**config.mk**
```make
export PLATFORM = asap7
export DESIGN_NAME = pipelined_cla_adder_flat
export DESIGN_NICKNAME = d
export VERILOG_FILES = /design/src/rtl/cla_pkg.sv /design/src/rtl/pipelined_cla_adder_if.sv /design/src/rtl/cla_slice.sv /design/src/rtl/pipelined_cla_adder.sv /design/src/flat_wrapper.sv
export SDC_FILE = /design/constraint.sdc
export NUM_CORES = 1
export LEC_CHECK = 0
export CAP_MARGIN = 20
export CORE_MARGIN = 1
export CORE_UTILIZATION = 55
export CORNER = WC
export CTS_BUF_LIST = BUFx4_ASAP7_75t_R BUFx8_ASAP7_75t_R BUFx16f_ASAP7_75t_R
export CTS_CLUSTER_SIZE = 16
export DETAILED_ROUTE_END_ITERATION = 8
export DONT_BUFFER_PORTS = 1
export PLACE_DENSITY = 0.73
export SYNTH_ARGS = -nofsm -noshare
export SYNTH_HDL_FRONTEND = slang
export SYNTH_SLANG_ARGS = --single-unit
```
**constraint.sdc**
```tcl
# times in ps, capacitances in fF
create_clock -name i_clk -period 1225 [get_ports i_clk]
set_clock_uncertainty 15 [all_clocks]
set_input_delay 122.5 -clock i_clk [delete_from_list [all_inputs] [get_ports i_clk]]
set_output_delay 122.5 -clock i_clk [all_outputs]
set_load 2 [all_outputs]
```
**src/rtl/cla_pkg.sv**
```systemverilog
// Shared definitions for the pipelined carry-lookahead adder: operation modes
// and mode decode helpers.
package cla_pkg;

    localparam int unsigned MODE_W = 2;

    typedef enum logic [MODE_W-1:0] {
        ADD_U = 2'b00,
        ADD_S = 2'b01,
        SUB_U = 2'b10,
        SUB_S = 2'b11
    } mode_e;

    function automatic logic is_sub(mode_e m);
        return (m == SUB_U) || (m == SUB_S);
    endfunction

endpackage

```
**src/rtl/pipelined_cla_adder_if.sv**
```systemverilog
// Valid/ready operand and result bundle for pipelined_cla_adder.
interface pipelined_cla_adder_if #(
    parameter int unsigned W = 16
);
    import cla_pkg::*;

    logic         i_valid;
    logic         o_ready;
    logic [W-1:0] i_add1;
    logic [W-1:0] i_add2;
    logic         i_cin;
    mode_e        i_mode;
    logic         o_valid;
    logic         i_ready;
    logic [W:0]   o_result;
    logic         o_ovf;

    modport slave (
        input  i_valid, i_add1, i_add2, i_cin, i_mode, i_ready,
        output o_ready, o_valid, o_result, o_ovf
    );

    modport master (
        output i_valid, i_add1, i_add2, i_cin, i_mode, i_ready,
        input  o_ready, o_valid, o_result, o_ovf
    );

endinterface

```
**src/rtl/cla_slice.sv**
```systemverilog
// G-bit carry-lookahead slice; c_msb is the carry into the slice MSB so the
// top slice can form the signed overflow flag.
module cla_slice #(
    parameter int unsigned G = 8
) (
    input  logic [G-1:0] a,
    input  logic [G-1:0] b,
    input  logic         cin,
    output logic [G-1:0] sum,
    output logic         cout,
    output logic         c_msb
);

    logic [G-1:0] g;
    logic [G-1:0] p;
    logic [G:0]   c;

    assign g = a & b;
    assign p = a ^ b;

    // Each carry is a flat sum-of-products over generate/propagate terms.
    always_comb begin
        logic acc;
        logic pp;
        acc  = 1'b0;
        pp   = 1'b0;
        c    = '0;
        c[0] = cin;
        for (int i = 0; i < int'(G); i++) begin
            acc = g[i];
            pp  = p[i];
            for (int j = i - 1; j >= 0; j--) begin
                acc = acc | (pp & g[j]);
                pp  = pp & p[j];
            end
            c[i+1] = acc | (pp & cin);
        end
    end

    assign sum   = p ^ c[G-1:0];
    assign cout  = c[G];
    assign c_msb = c[G-1];

endmodule

```
**src/rtl/pipelined_cla_adder.sv**
```systemverilog
// S-stage pipelined carry-lookahead adder/subtractor with valid/ready flow
// control; one G-bit slice per stage with operand skew and sum deskew.
module pipelined_cla_adder
    import cla_pkg::*;
#(
    parameter int unsigned W = 16,
    parameter int unsigned S = 2
) (
    input  logic                  i_clk,
    input  logic                  i_rst,
    pipelined_cla_adder_if.slave  bus
);

    localparam int unsigned G = W / S;

    logic adv;

    // Per-stage slice inputs: stage 0 from the bus, stage k from register k-1.
    logic [W-1:0] a_s   [S];
    logic [W-1:0] b_s   [S];
    logic [W-1:0] p_s   [S];
    logic         c_s   [S];
    mode_e        m_s   [S];
    logic         v_s   [S];

    logic [G-1:0] ss    [S];
    logic         co    [S];
    logic         cm    [S];

    // Inter-stage registers; only entries 0..S-2 carry data.
    logic [W-1:0] a_q   [S];
    logic [W-1:0] b_q   [S];
    logic [W-1:0] sum_q [S];
    logic         c_q   [S];
    mode_e        m_q   [S];
    logic         v_q   [S];

    logic         out_v_q;
    logic [W:0]   res_q;
    logic [W:0]   res_d;
    logic         ovf_q;
    logic         ovf_d;

    assign adv = !out_v_q || bus.i_ready;

    always_comb begin
        a_s[0] = bus.i_add1;
        b_s[0] = is_sub(bus.i_mode) ? ~bus.i_add2 : bus.i_add2;
        c_s[0] = is_sub(bus.i_mode) ? 1'b1 : bus.i_cin;
        m_s[0] = bus.i_mode;
        v_s[0] = bus.i_valid;
        p_s[0] = '0;
        for (int unsigned k = 1; k < S; k++) begin
            a_s[k] = a_q[k-1];
            b_s[k] = b_q[k-1];
            c_s[k] = c_q[k-1];
            m_s[k] = m_q[k-1];
            v_s[k] = v_q[k-1];
            p_s[k] = sum_q[k-1];
        end
    end

    for (genvar k = 0; k < int'(S); k++) begin : g_slice
        cla_slice #(.G(G)) u_slice (
            .a     (a_s[k][k*G +: G]),
            .b     (b_s[k][k*G +: G]),
            .cin   (c_s[k]),
            .sum   (ss[k]),
            .cout  (co[k]),
            .c_msb (cm[k])
        );
    end

    // Result bit W and overflow from the top slice.
    always_comb begin
        logic [W-1:0] full;
        logic         ovf_sgn;
        full    = p_s[S-1] | (W'(ss[S-1]) << ((S - 1) * G));
        ovf_sgn = cm[S-1] ^ co[S-1];
        res_d   = {1'b0, full};
        ovf_d   = 1'b0;
        case (m_s[S-1])
            ADD_U: begin
                res_d = {co[S-1], full};
                ovf_d = co[S-1];
            end
            SUB_U: begin
                res_d = {~co[S-1], full};
                ovf_d = ~co[S-1];
            end
            default: begin
                res_d = {full[W-1] ^ ovf_sgn, full};
                ovf_d = ovf_sgn;
            end
        endcase
    end

    always_ff @(posedge i_clk) begin
        if (i_rst) begin
            for (int unsigned k = 0; k < S; k++) begin
                v_q[k]   <= 1'b0;
                a_q[k]   <= '0;
                b_q[k]   <= '0;
                sum_q[k] <= '0;
                c_q[k]   <= 1'b0;
                m_q[k]   <= ADD_U;
            end
            out_v_q <= 1'b0;
            res_q   <= '0;
            ovf_q   <= 1'b0;
        end else if (adv) begin
            for (int unsigned k = 0; k + 1 < S; k++) begin
                v_q[k]   <= v_s[k];
                a_q[k]   <= a_s[k];
                b_q[k]   <= b_s[k];
                c_q[k]   <= co[k];
                m_q[k]   <= m_s[k];
                sum_q[k] <= p_s[k] | (W'(ss[k]) << (k * G));
            end
            out_v_q <= v_s[S-1];
            if (v_s[S-1]) begin
                res_q <= res_d;
                ovf_q <= ovf_d;
            end
        end
    end

    assign bus.o_ready  = adv;
    assign bus.o_valid  = out_v_q;
    assign bus.o_result = res_q;
    assign bus.o_ovf    = ovf_q;

endmodule
```
**src/flat_wrapper.sv**
```systemverilog
// flat-port wrapper written by rule: the top's interface ports become plain ports
module pipelined_cla_adder_flat import cla_pkg::*;
#(
    parameter int unsigned W = 16,
    parameter int unsigned S = 2
)
  (i_clk, i_rst, bus_i_valid, bus_i_add1, bus_i_add2, bus_i_cin, bus_i_mode, bus_i_ready, bus_o_ready, bus_o_valid, bus_o_result, bus_o_ovf);
  pipelined_cla_adder_if #(.W(W)) bus_i ();
  input  logic i_clk;
  input  logic i_rst;
  input wire logic [$bits(bus_i.i_valid)-1:0] bus_i_valid;
  input wire logic [$bits(bus_i.i_add1)-1:0] bus_i_add1;
  input wire logic [$bits(bus_i.i_add2)-1:0] bus_i_add2;
  input wire logic [$bits(bus_i.i_cin)-1:0] bus_i_cin;
  input wire logic [$bits(bus_i.i_mode)-1:0] bus_i_mode;
  input wire logic [$bits(bus_i.i_ready)-1:0] bus_i_ready;
  output wire logic [$bits(bus_i.o_ready)-1:0] bus_o_ready;
  output wire logic [$bits(bus_i.o_valid)-1:0] bus_o_valid;
  output wire logic [$bits(bus_i.o_result)-1:0] bus_o_result;
  output wire logic [$bits(bus_i.o_ovf)-1:0] bus_o_ovf;
  assign bus_i.i_valid = bus_i_valid;
  assign bus_i.i_add1 = bus_i_add1;
  assign bus_i.i_add2 = bus_i_add2;
  assign bus_i.i_cin = bus_i_cin;
  assign bus_i.i_mode = bus_i_mode;
  assign bus_i.i_ready = bus_i_ready;
  assign bus_o_ready = bus_i.o_ready;
  assign bus_o_valid = bus_i.o_valid;
  assign bus_o_result = bus_i.o_result;
  assign bus_o_ovf = bus_i.o_ovf;
  pipelined_cla_adder #(.W(W), .S(S)) u_core (.i_clk(i_clk), .i_rst(i_rst), .bus(bus_i));
endmodule
```
# --- Word level (Yosys, flattened, before mapping) ---
# Memories as Yosys holds them, arrays and structs flattened.
# Index checks and enable logic that the tools add are counted.
totals:
  mem_count: 6
  mem_bits_rw: 88
  out_inout_bits: 20
  in_bits: 39
  reg_bits: 19
  wordCells: 249
mem_list:
  columns: ["memory", "depth", "word_bits", "rd", "rd_ports_with_merged_regs", "wr", "line_no", "text"]
  rows:
  - ["u_core.a_q", 2, 16, 1, 0, 2, "pipelined_cla_adder.sv:31", "logic [W-1:0] a_q [S];"]
  - ["u_core.b_q", 2, 16, 1, 0, 2, "pipelined_cla_adder.sv:32", "logic [W-1:0] b_q [S];"]
  - ["u_core.sum_q", 2, 8, 1, 0, 2, "pipelined_cla_adder.sv:33", "logic [W-1:0] sum_q [S];"]
  - ["u_core.m_q", 2, 2, 1, 0, 2, "pipelined_cla_adder.sv:35", "mode_e m_q [S];"]
  - ["u_core.c_q", 2, 1, 1, 0, 2, "pipelined_cla_adder.sv:34", "logic c_q [S];"]
  - ["u_core.v_q", 2, 1, 1, 0, 2, "pipelined_cla_adder.sv:36", "logic v_q [S];"]
op_classes:
  bitwise_logic: 217
  reduce_logical: 5
  eq_ne: 3
  muxes: 15
ops:
  columns: ["op", "count"]
  rows:
  - ["bitwise AND 1 bit", 128]
  - ["OR 1 bit", 78]
  - ["2-to-1 mux 16 bit", 3]
  - ["case mux 17 bit (2 select lines)", 1]
  - ["bitwise XOR 8 bit", 4]
  - ["bitwise AND 8 bit", 2]
  - ["NOT 16 bit", 1]
  - ["OR 16 bit", 1]
  - ["2-to-1 mux 1 bit", 8]
  - ["2-to-1 mux 8 bit", 1]
  - ["equality test 2 bit, second input constant", 3]
  - ["logical NOT 2 bit", 1]
  - ["logical OR 1 bit", 2]
  - ["2-to-1 mux 2 bit", 1]
  - ["case mux 1 bit (2 select lines)", 1]
  - ["AND reduction 2 bit", 1]
  - ["bitwise XOR 1 bit", 2]
  - ["logical NOT 1 bit", 1]
  - ["NOT 1 bit", 1]

# --- Longest topological paths before layout ---
# Gate-level depths: netlist (run 1).
depth:
  depth_word: 14
  depth_mapped: 11
  mapped_depth_nobuf: 10

# --- Modules after synthesis ---
# Synthesis (run 1) repeated with hierarchy kept, for this count alone.
unflattened:
  hier_cells: 332
  hier_area_um2: 42.049
by_module_without_submodules:
  columns: ["module", "area_per_inst_um2", "n_inst", "seq_area_each_um2", "cells_each"]
  rows:
  - ["pipelined_cla_adder", 33.242, 1, 13.705, 264]
  - ["cla_slice", 4.403, 2, 0.000, 34]

# --- Worst setup path before layout (run 1) ---
# No wires, ideal clock.
synth_path:
  path_type: "input port to flip-flop"
  from: "input port bus_i_add2[0]"
  to: "memory u_core.sum_q[0][4] in the netlist's numbering"
  n_path_buf: 1
  path_slack_ps: 653.5
  t_required_ps: 1201.5
  setup_ps: 8.5
  arrival_time_ps: 548.1
  path_stages: 10
  path_cell_list: "MAJx2 > AO21x1 > OA211x2 > OR2x2 > FAx1 > FAx1 > XNOR2x2 > XNOR2x2 > OA211x2 > BUFx2"
synth_lines:
  columns: ["element", "line_no", "text"]
  rows:
  - ["from (decl)", "flat_wrapper.sv:13", "input wire logic [$bits(bus_i.i_add2)-1:0] bus_i_add2;"]
  - ["to (decl)", "pipelined_cla_adder.sv:33", null]

# --- Worst setup path in the final report (run 1) ---
layout_path:
  from: "register u_core.out_v_q, in the netlist u_core.bus.o_valid"
  to: "register u_core.res_q[11], in the netlist u_core.bus.o_result[11]"
layout_via:
  elab_chain_cells: 3
layout_lines:
  columns: ["element", "line_no", "text"]
  rows:
  - ["from (decl)", "pipelined_cla_adder.sv:38", "logic out_v_q;"]
  - ["from (signal assigned)", "pipelined_cla_adder.sv:120", "out_v_q <= v_s[S-1];"]
  - ["logical NOT 1 bit", "pipelined_cla_adder.sv:44", "assign adv = !out_v_q || bus.i_ready;"]
  - ["logical OR 1 bit", "pipelined_cla_adder.sv:44", null]
  - ["AND reduction 2 bit (no source line)", null, null]
  - ["to (signal assigned)", "pipelined_cla_adder.sv:122", "res_q <= res_d;"]
  - ["to (decl)", "pipelined_cla_adder.sv:39", "logic [W:0] res_q;"]
# No other way between the ends.
# A chain may end at the register's enable or synchronous reset.

==> impl_metrics.json, run 1 <==
{
  "outcome": "completed",
  "synth_warnings": 1,
  "maxSlewHeadroom": 0.339,
  "rows": 32,
  "crit_fanout": 30,
  "cts.sinks": 47,
  "hold_viol": 0,
  "syn_area_um2": 44.4,
  "die_y_um": 11.0,
  "power_leakage_nw": 441,
  "dieArea_um2": 121,
  "htreeDepth": 2,
  "synth_comb_area_leader": "compound AO/OA/AOI/OAI gates",
  "worst_ep_arrival_time_ps": 631,
  "crit_type": "reg2reg",
  "num_vias": 2570,
  "cts_root_buf": "BUFx4",
  "cp.required_ps": 1274,
  "place_hpwl_um": 537,
  "nNetsFinal": 356,
  "rsz0062_at_grt": "no",
  "synthXorXnorAreaFrac": 0.119,
  "die_w_um": 11.0,
  "synth_compound_area_frac": 0.195,
  "grt_max_degree": 31,
  "drt-initial-drc-count": 59,
  "max_freq_ghz": 1.72,
  "syn_inst": 356,
  "synth_nets": 404,
  "ys_ff_latch": 47,
  "initial_core_util": 0.577,
  "slew_viol_final": 0,
  "synth_fa_ha_area_frac": 0.0709,
  "fin_crit_sh": 0.476,
  "min_period_ps": 583,
  "gr-usage-all-layers": 0.0697,
  "yosysSeqAreaShare": 0.309,
  "finalWirelength_um": 674,
  "core-area_um2": 77.0,
  "async_flop_share": 0,
  "grt_pass1_wl_mm": 1.10,
  "n_fill_cell": 422,
  "final_cell_mix": "OA211x2 (47), DFFHQNx1 (47), INVx1 (44), NAND2x1 (37), XNOR2x2 (17)",
  "cts.hold.buffers_added": 0,
  "grt_overflow": 0,
  "placement.io_buffers": 0,
  "endpoint_kind": "register",
  "clk_pin_slew_worst_paths_ps": 39,
  "synth_area_per_cell_um2": 0.125,
  "ys_types": 28,
  "maxCapViolations": 0,
  "n_antenna_cell": 0,
  "numCtsBuffers": 5,
  "first_global_vias": 2318,
  "cts-resized-gates": 0,
  "post_drt_wl_per_cell_um": 1.81,
  "peakVddDrop_mv": 0.696,
  "drive_gt1_frac": 0.405,
  "area_growth_pct": -2.79,
  "setup-tns-final_ps": 0,
  "hold_class": "in2reg",
  "start_kind": "register",
  "route.detailed.vias_per_inst": 6.89,
  "drc": 0,
  "clk_latency_ps": 84,
  "final_area_um2": 43.2,
  "gp_congestion": 0.537,
  "dpl_cell_area_um2": 42.2,
  "io-pin-count": 59,
  "powerDensity_nw_per_um2": 2110,
  "worst_pin_slew_ps": 212,
  "yosys_most_used_dff": "DFFHQNx1",
  "cts_tree": "built",
  "dr.pass1.iters": 3,
  "finalSetupViolations": 0,
  "cts_setup_buffers": 0,
  "yosys.area_share.simple": 0.166,
  "final_antenna_net_count": 0,
  "clockBufferDepth": 2
}
[final timing paths]
kind | slack (ps) | end | start | cells after the start
max reg2reg | 642 | u_core.bus.o_result[11]$_SDFFE_PP0P_ | u_core.bus.o_valid$_SDFFE_PP0P_ | 6
max | 642 | u_core.bus.o_result[11]$_SDFFE_PP0P_ | u_core.bus.o_valid$_SDFFE_PP0P_ | 6
min reg2reg | 76 | u_core.bus.o_result[16]$_SDFFE_PP0P_ | u_core.bus.o_result[16]$_SDFFE_PP0P_ | 1
min | 5 | u_core.bus.o_valid$_SDFFE_PP0P_ | i_rst | 1
[critical path: stages (launching register included)]
cell      delay [ps]
DFFHQNx1         103
NOR2x1            99
BUFx2            133
NOR2x1            38
BUFx2             85
NAND2x1           39
OA211x2           45
[registers in the layout, summed over array words and instances (netlist names)]
signal,count
u_core.a_q,8
u_core.b_q,8
u_core.bus.o_ovf,1
u_core.bus.o_result,17
u_core.bus.o_valid,1
u_core.c_q,1
u_core.m_q,2
u_core.sum_q,8
u_core.v_q,1
[cell usage after synthesis, types with 2 or more instances]
cell type,n,area share
XOR2x2,16,0.058
OR2x2,12,0.024
OR3x1,13,0.026
OA21x2,5,0.011
NOR2x1,6,0.012
FAx1,9,0.041
OR4x1,3,0.0069
AND2x2,5,0.0098
XNOR2x2,17,0.061
AO21x1,9,0.018
AND4x1,2,0.0046
DFFHQNx1,47,0.31
AOI221x1,2,0.0092
INVx1,44,0.043
AOI21x1,4,0.011
AO221x1,2,0.0066
MAJx2,10,0.030
OA211x2,47,0.12
NAND2x1,37,0.073
BUFx2,57,0.094
AND3x1,2,0.0039
[metal layers]
layer	global-route usage	vias up	routed length, um
M3	0.114	151	280
M6	0	0	0
M1	-	1019	-
M2	0.171	1370	276
M7	0	-	0
M5	0.0261	0	32
M4	0.0350	30	84
[kinds of logic (layout without fill, tap and decap cells)]
logic type      after synthesis  in the layout
buf+inv                     102             55
flops                        47             47
fa+ha+maj                    19             19
xor+xnor                     33             33
compound gates               73             73
simple gates                 82             82
[metrics by stage]
stage               hold WS (ps)  total power, W  setup WS [ps]  cells  utilization
floorplan                   70.6       0.0000720            653    356            -
global placement            75.2       0.0000702            630    365        0.548
detailed placement          77.7       0.0000705            624    365        0.548
CTS                         4.81       0.0000916            638    373        0.561
global route                2.64       0.0000942            618    373        0.561
finish                      5.21       0.0000912            642    373        0.561
[layout make-up]
cell class / instances / area (um2) / share of cell area
clock inverters: 2 / 0.146 / 0.00338
clock buffers: 6 / 0.831 / 0.0192
well taps: 64 / 1.87 / 0.0432
flip-flops and latches: 47 / 13.7 / 0.317
inverters: 44 / 1.92 / 0.0446
repair buffers: 3 / 0.219 / 0.00506
multi-input cells: 207 / 24.5 / 0.567
[power breakdown]
group          leakage (nW)  total (W)  internal (W)  switching [W]
Combinational           291  0.0000249     0.0000141      0.0000105
Sequential              133  0.0000439     0.0000404     0.00000337
Clock                  17.4  0.0000224     0.0000106      0.0000117
Total                   441  0.0000912     0.0000652      0.0000256
(Power assumes the default switching activity.)
==> run 2: changes to the inputs <==
--- a/config.mk
+++ b/config.mk
@@ -5,6 +5,7 @@
 export SDC_FILE = /design/constraint.sdc
 export NUM_CORES = 1
 export LEC_CHECK = 0
+export ABC_AREA = 1
 export CAP_MARGIN = 20
 export CORE_MARGIN = 1
 export CORE_UTILIZATION = 55
==> constraint.sdc (replaced) <==
# times in ps, capacitances in fF
create_clock -name i_clk -period 585 [get_ports i_clk]
set_clock_uncertainty 15 [all_clocks]
set_input_delay 58.5 -clock i_clk [delete_from_list [all_inputs] [get_ports i_clk]]
set_output_delay 58.5 -clock i_clk [all_outputs]
set_load 2 [all_outputs]
==> run 2 against run 1 <==
Against the previous run: highest routed layer unchanged; clock-buffer cell count grew 1; core utilization grew 5.6 points; area after synthesis grew 1.9%; total power grew 120%; flip-flop and latch count is the same; critical endpoint is now u_core.bus.o_result[14]$_SDFFE_PP0P_; clock power grew 130%; design area grew 15%; critical path type unchanged.
==> impl_metrics.json, run 2 <==
{
  "htreeDepth": 2,
  "drt-initial-drc-count": 41,
  "placement.io_buffers": 0,
  "hold_viol": 0,
  "grt_max_degree": 30,
  "drc": 0,
  "max_freq_ghz": 2.00,
  "maxCapViolations": 0,
  "cts.sinks": 47,
  "critPathBufInv": 1,
  "n_antenna_cell": 0,
  "die_w_um": 11.1,
  "synth_area_per_cell_um2": 0.127,
  "r2r_end": "u_core.bus.o_result[14]$_SDFFE_PP0P_",
  "worst_ep_arrival_time_ps": 548,
  "fin_crit_sh": 0.854,
  "rr_startpoint": "u_core.c_q[0]$_SDFFCE_PN0P_",
  "cp.required_ps": 634,
  "gp_congestion": 0.549,
  "grt_overflow": 0,
  "async_flop_share": 0,
  "worst_slack_ps": 85.6,
  "largest_reg_flops": 17,
  "cts_root_buf": "BUFx4",
  "crit_family": "compound AO/OA/AOI/OAI gates",
  "dp.cells": 409,
  "crit_chain": "INVx1 > AO21x1 > OA211x2 > OR3x1 > AO21x1 > FAx1 > FAx1 > XOR2x2 > OA21x2",
  "worstRegToRegCells": 9,
  "dr.pass1.iters": 3,
  "hold_end": "u_core.sum_q[0][0]$_SDFFCE_PN0P_",
  "wl_m3_um": 323,
  "powerDensity_nw_per_um2": 4060,
  "yosys-top-cells-area": "DFFHQNx1 (30%), XOR2x2 (8.5%), AO22x1 (7.2%)",
  "cts_tree": "built",
  "die_y_um": 11.1,
  "start_kind": "register",
  "syn_inst": 356,
  "power_w": 0.000202,
  "r2r_setup_slack_ps": 86,
  "synth_nets": 404,
  "synth_top_cell_area_share": 0.303,
  "cp_slowest_cell": "DFFHQNx1",
  "hold_class": "in2reg",
  "yosysMostFrequentCell": "INVx1",
  "clk_pin_slew_worst_paths_ps": 42,
  "final_antenna_net_count": 0,
  "final_common_cell": "INVx1",
  "m2_length_um": 298,
  "dp_slack_ps": 86.7,
  "syn_area_um2": 45.3,
  "final_util": 0.617,
  "num_vias": 2774,
  "peakVddDrop_mv": 1.33,
  "synth_top_area_cell": "DFFHQNx1",
  "first_global_vias": 2740,
  "area_growth_pct": 9.57,
  "gr-usage-all-layers": 0.0770,
  "maxSlewHeadroom": 0.175,
  "wl_m4_um": 73,
  "rsz0062_at_grt": "no",
  "yosys_most_used_dff": "DFFHQNx1",
  "finalWirelength_um": 721,
  "hold_start": "bus_i_add1[0]",
  "slew_viol_final": 0,
  "fin_cells": 451,
  "min_period_ps": 499,
  "route.detailed.vias_per_inst": 6.15,
  "power_leakage_nw": 515,
  "final_cell_mix": "INVx1 (74), DFFHQNx1 (47), BUFx2 (35), OA21x2 (30), AO22x1 (25)",
  "place_hpwl_um": 569,
  "grt_pass1_wl_mm": 1.23,
  "clockBufferDepth": 2,
  "worst_pin_slew_ps": 264,
  "core-area_um2": 80.4,
  "dieArea_um2": 123,
  "endpoint_kind": "register",
  "synth_warnings": 1,
  "clk_latency_ps": 84,
  "n_fill_cell": 428,
  "crit_fanout": 4,
  "initial_core_util": 0.563,
  "holdPathStages": 3,
  "max_stage_delay_ps": 80,
  "synth_common_cells": "INVx1 (74), DFFHQNx1 (47), OA21x2 (30)",
  "outcome": "completed",
  "numCtsBuffers": 5,
  "finalSetupViolations": 0,
  "drive_gt1_frac": 0.332,
  "io-pin-count": 59,
  "ys_ff_latch": 47,
  "nNetsFinal": 432,
  "crit_type": "reg2reg",
  "yosysSeqAreaShare": 0.303,
  "ys_types": 33,
  "post_drt_wl_per_cell_um": 1.60,
  "setup-tns-final_ps": 0,
  "rows": 33
}
## run 2: changes by cell type in the layout (fill, tap and decap cells not counted), moves of 19 or more
cell	previous run	this run
OA211x2	47	1
BUFx2	3	35
INVx1	44	74
AO22x1	0	25
OA21x2	5	30
NAND2x1	37	18
## run 2: layer usage
metal / share of wire / global-route usage / vias up
M1: - / - / 1157
M2: 0.41 / 0.188 / 1457
M3: 0.45 / 0.140 / 130
M4: 0.10 / 0.0266 / 30
M5: 0.036 / 0.0225 / 0
M6: 0 / 0 / 0
M7: 0 / 0 / -
## run 2: cells by family after synthesis
kind of cell             count (synthesis)  share of synthesized area
AO/OA/AOI/OAI                           97                      0.242
buffers and inverters                   91                      0.103
AND/OR/NAND/NOR                         81                      0.202
flip-flops                              47                      0.303
XOR/XNOR                                30                      0.107
adder cells (fa/ha/maj)                 10                     0.0435
## run 2: repair_timing
item,in CTS,in global routing
hold buffers,33,1
endpoints found under the hold margin,24,2
setup endpoints to repair,0,0
resized for setup,0,0
setup buffers,0,0
## run 2: area by class of cell
class	instances	area, um2	area share
tap	66	1.92	0.0388
clock inverter	1	0.102	0.00206
clock buffer	7	1.01	0.0203
multi-input combinational	218	26.9	0.542
timing repair buffer	35	2.55	0.0514
inverter	77	3.41	0.0688
sequential	47	13.7	0.276
## run 2: worst max path at each step
stage,startpoint,end,slack (ps),depth (start not counted)
CTS,u_core.c_q[0]$_SDFFCE_PN0P_,u_core.bus.o_result[14]$_SDFFE_PP0P_,85,9
global route,u_core.b_q[0][8]$_SDFFCE_PN0P_,u_core.bus.o_result[14]$_SDFFE_PP0P_,71,9
detailed placement,u_core.c_q[0]$_SDFFCE_PN0P_,u_core.bus.o_result[14]$_SDFFE_PP0P_,87,9
floorplan,bus_i_mode[1],u_core.sum_q[0][4]$_SDFFCE_PN0P_,83,11
global placement,u_core.c_q[0]$_SDFFCE_PN0P_,u_core.bus.o_result[14]$_SDFFE_PP0P_,94,9
finish,u_core.c_q[0]$_SDFFCE_PN0P_,u_core.bus.o_result[14]$_SDFFE_PP0P_,86,9
## run 2: power by group
group / internal, W / total (W) / switching [W]
sequential: 0.0000841 / 0.0000888 / 0.00000451
clock: 0.0000265 / 0.0000511 / 0.0000246
combinational: 0.0000291 / 0.0000616 / 0.0000321
## run 2: metrics by stage
step	hold slack, ps	area, um2
after floorplan	56.7	45.3
after global placement	57.2	46.0
after detailed placement	57.6	46.0
after CTS	0.0395	49.5
after global routing	8.87	49.6
final	7.50	49.6
## run 2: worst register-to-register path, stage delays in order (launching register included)
cell and delay [ps]:
DFFHQNx1 80, INVx1 30, AO21x1 39, OA211x2 52, OR3x1 43, AO21x1 40, FAx1 49, FAx1 41
XOR2x2 61, OA21x2 30
==> run 3: changes to the inputs <==
--- a/config.mk
+++ b/config.mk
@@ -8,13 +8,12 @@
 export ABC_AREA = 1
 export CAP_MARGIN = 20
 export CORE_MARGIN = 1
-export CORE_UTILIZATION = 55
+export CORE_UTILIZATION = 30
 export CORNER = WC
 export CTS_BUF_LIST = BUFx4_ASAP7_75t_R BUFx8_ASAP7_75t_R BUFx16f_ASAP7_75t_R
 export CTS_CLUSTER_SIZE = 16
 export DETAILED_ROUTE_END_ITERATION = 8
 export DONT_BUFFER_PORTS = 1
-export PLACE_DENSITY = 0.73
 export SYNTH_ARGS = -nofsm -noshare
 export SYNTH_HDL_FRONTEND = slang
 export SYNTH_SLANG_ARGS = --single-unit
==> run 3 against run 2 <==
Against the previous run: total power fell by 4.7%; die area rose by 66%; largest power group unchanged; worst setup slack improved by 4.1 ps; sequential share of layout area fell by 0.23 points; critical path type unchanged; core utilization fell by 28 points.
==> impl_metrics.json, run 3 (synthesis gave the netlist of run 2 again) <==
{
  "gr-usage-all-layers": 0.0520,
  "dp_slack_ps": 90.5,
  "rows": 45,
  "placement.io_buffers": 0,
  "endpoint_kind": "register",
  "cts_tree": "built",
  "clockBufferDepth": 2,
  "seqCellArea_um2": 13.7,
  "numCtsBuffers": 5,
  "final_area_um2": 50.0,
  "peakVddDrop_mv": 0.898,
  "final_cell_mix": "INVx1 (74), DFFHQNx1 (47), BUFx2 (35), OA21x2 (30), AO22x1 (25)",
  "maxCapViolations": 0,
  "wl_m3_um": 376,
  "place_hpwl_um": 658,
  "holdPathStages": 2,
  "max_freq_ghz": 2.02,
  "nNetsFinal": 432,
  "die_w_um": 14.3,
  "hold_end": "u_core.b_q[0][10]$_SDFFCE_PN0P_",
  "dp.cells": 434,
  "grt_max_degree": 30,
  "largest_reg_flops": 17,
  "final_common_cell": "INVx1",
  "m2_length_um": 348,
  "outcome": "completed",
  "n_fill_cell": 712,
  "worst_pin_slew_ps": 253,
  "final_antenna_net_count": 0,
  "fin_crit_sh": 0.847,
  "first_global_vias": 2742,
  "worstRegToRegCells": 9,
  "htreeDepth": 2,
  "setup-tns-final_ps": 0,
  "route.detailed.vias_per_inst": 5.86,
  "initial_core_util": 0.304,
  "area_growth_pct": 10.5,
  "dr.pass1.iters": 3,
  "clk_pin_slew_worst_paths_ps": 40,
  "n_antenna_cell": 0,
  "post_drt_wl_per_cell_um": 1.75,
  "multi_input_area_um2": 26.9,
  "drc": 0,
  "finalSetupViolations": 0,
  "drive_gt1_frac": 0.332,
  "finalWirelength_um": 829,
  "cts_root_buf": "BUFx4",
  "hold_start": "bus_i_mode[1]",
  "cts.sinks": 47,
  "drt-initial-drc-count": 46,
  "dpl_cell_area_um2": 46.8,
  "max_stage_delay_ps": 80,
  "fin_cells": 475,
  "worst_ep_arrival_time_ps": 544,
  "clk_latency_ps": 84,
  "power_w": 0.000192,
  "hold_viol": 0,
  "slew_viol_final": 0,
  "cts-resized-gates": 0,
  "hold_class": "in2reg",
  "start_kind": "register",
  "r2r_setup_slack_ps": 90,
  "grt_pass1_wl_mm": 1.36,
  "r2r_end": "u_core.bus.o_result[14]$_SDFFE_PP0P_",
  "rr_startpoint": "u_core.c_q[0]$_SDFFCE_PN0P_",
  "io-pin-count": 59,
  "worst_slack_ps": 89.7,
  "core-area_um2": 149,
  "crit_fanout": 4,
  "powerDensity_nw_per_um2": 3840,
  "crit_type": "reg2reg",
  "rsz0062_at_grt": "no",
  "gp_congestion": 0.531,
  "grt_overflow": 0,
  "power_leakage_nw": 508,
  "cp.required_ps": 634,
  "die_y_um": 14.3,
  "cp_slowest_cell": "DFFHQNx1",
  "crit_chain": "INVx1 > AO21x1 > OA211x2 > OR3x1 > AO21x1 > FAx1 > FAx1 > XOR2x2 > OA21x2",
  "maxSlewHeadroom": 0.210,
  "num_vias": 2784,
  "min_period_ps": 495,
  "wl_m4_um": 71,
  "dieArea_um2": 204
}
[run 3: repair_timing]
action / CTS / global route
setup buffers: 0 / 0
hold endpoints to repair: 23 / 2
hold buffers: 31 / 2
[run 3: per-stage QoR]
stage	hold WS [ps]	utilization
6_report	5.16	0.336
5_1_grt	0.854	0.336
4_1_cts	0.403	0.335
3_5_place_dp	57.7	0.314
3_3_place_gp	57.3	0.314
2_1_floorplan	56.7	-
[run 3: cell type report]
class | instances | area share
inverters | 77 | 0.0682
multi-input cells | 218 | 0.538
clock buffers | 6 | 0.0137
clock inverters | 2 | 0.00262
repair buffers | 35 | 0.0510
well taps | 90 | 0.0525
flip-flops and latches | 47 | 0.274
[run 3: worst max path at each step]
stage | from | slack (ps) | endpoint | cells past startpoint
after floorplan | bus_i_mode[1] | 83 | u_core.sum_q[0][4]$_SDFFCE_PN0P_ | 11
after global placement | u_core.c_q[0]$_SDFFCE_PN0P_ | 92 | u_core.bus.o_result[14]$_SDFFE_PP0P_ | 9
after detailed placement | u_core.c_q[0]$_SDFFCE_PN0P_ | 91 | u_core.bus.o_result[14]$_SDFFE_PP0P_ | 9
after CTS | u_core.a_q[0][8]$_SDFFCE_PN0P_ | 87 | u_core.bus.o_result[14]$_SDFFE_PP0P_ | 9
after global routing | u_core.a_q[0][8]$_SDFFCE_PN0P_ | 68 | u_core.bus.o_result[14]$_SDFFE_PP0P_ | 9
final | u_core.c_q[0]$_SDFFCE_PN0P_ | 90 | u_core.bus.o_result[14]$_SDFFE_PP0P_ | 9
[run 3: per-layer routing]
| layer | GRT usage | vias up | share of wire |
|---|---|---|---|
| M7 | 0 | - | 0 |
| M6 | 0 | 0 | 0 |
| M5 | 0.0177 | 0 | 0.039 |
| M4 | 0.0218 | 30 | 0.086 |
| M3 | 0.0957 | 121 | 0.45 |
| M2 | 0.119 | 1477 | 0.42 |
| M1 | - | 1156 | - |
[run 3: worst max-delay path: cells and delay by family, from the launching register on]
family	cells	cell delay, ps
buffers and inverters	1	30
adder cells (fa/ha/maj)	2	89
flip-flops	1	80
XOR/XNOR	1	61
AND/OR/NAND/NOR	1	42
AO/OA/AOI/OAI	4	159
[run 3: power breakdown]
group	total, W	internal [W]	leakage [nW]	switching (W)
sequential	0.0000888	0.0000841	132	0.00000457
clock	0.0000419	0.0000176	13.3	0.0000243
combinational	0.0000613	0.0000290	363	0.0000320
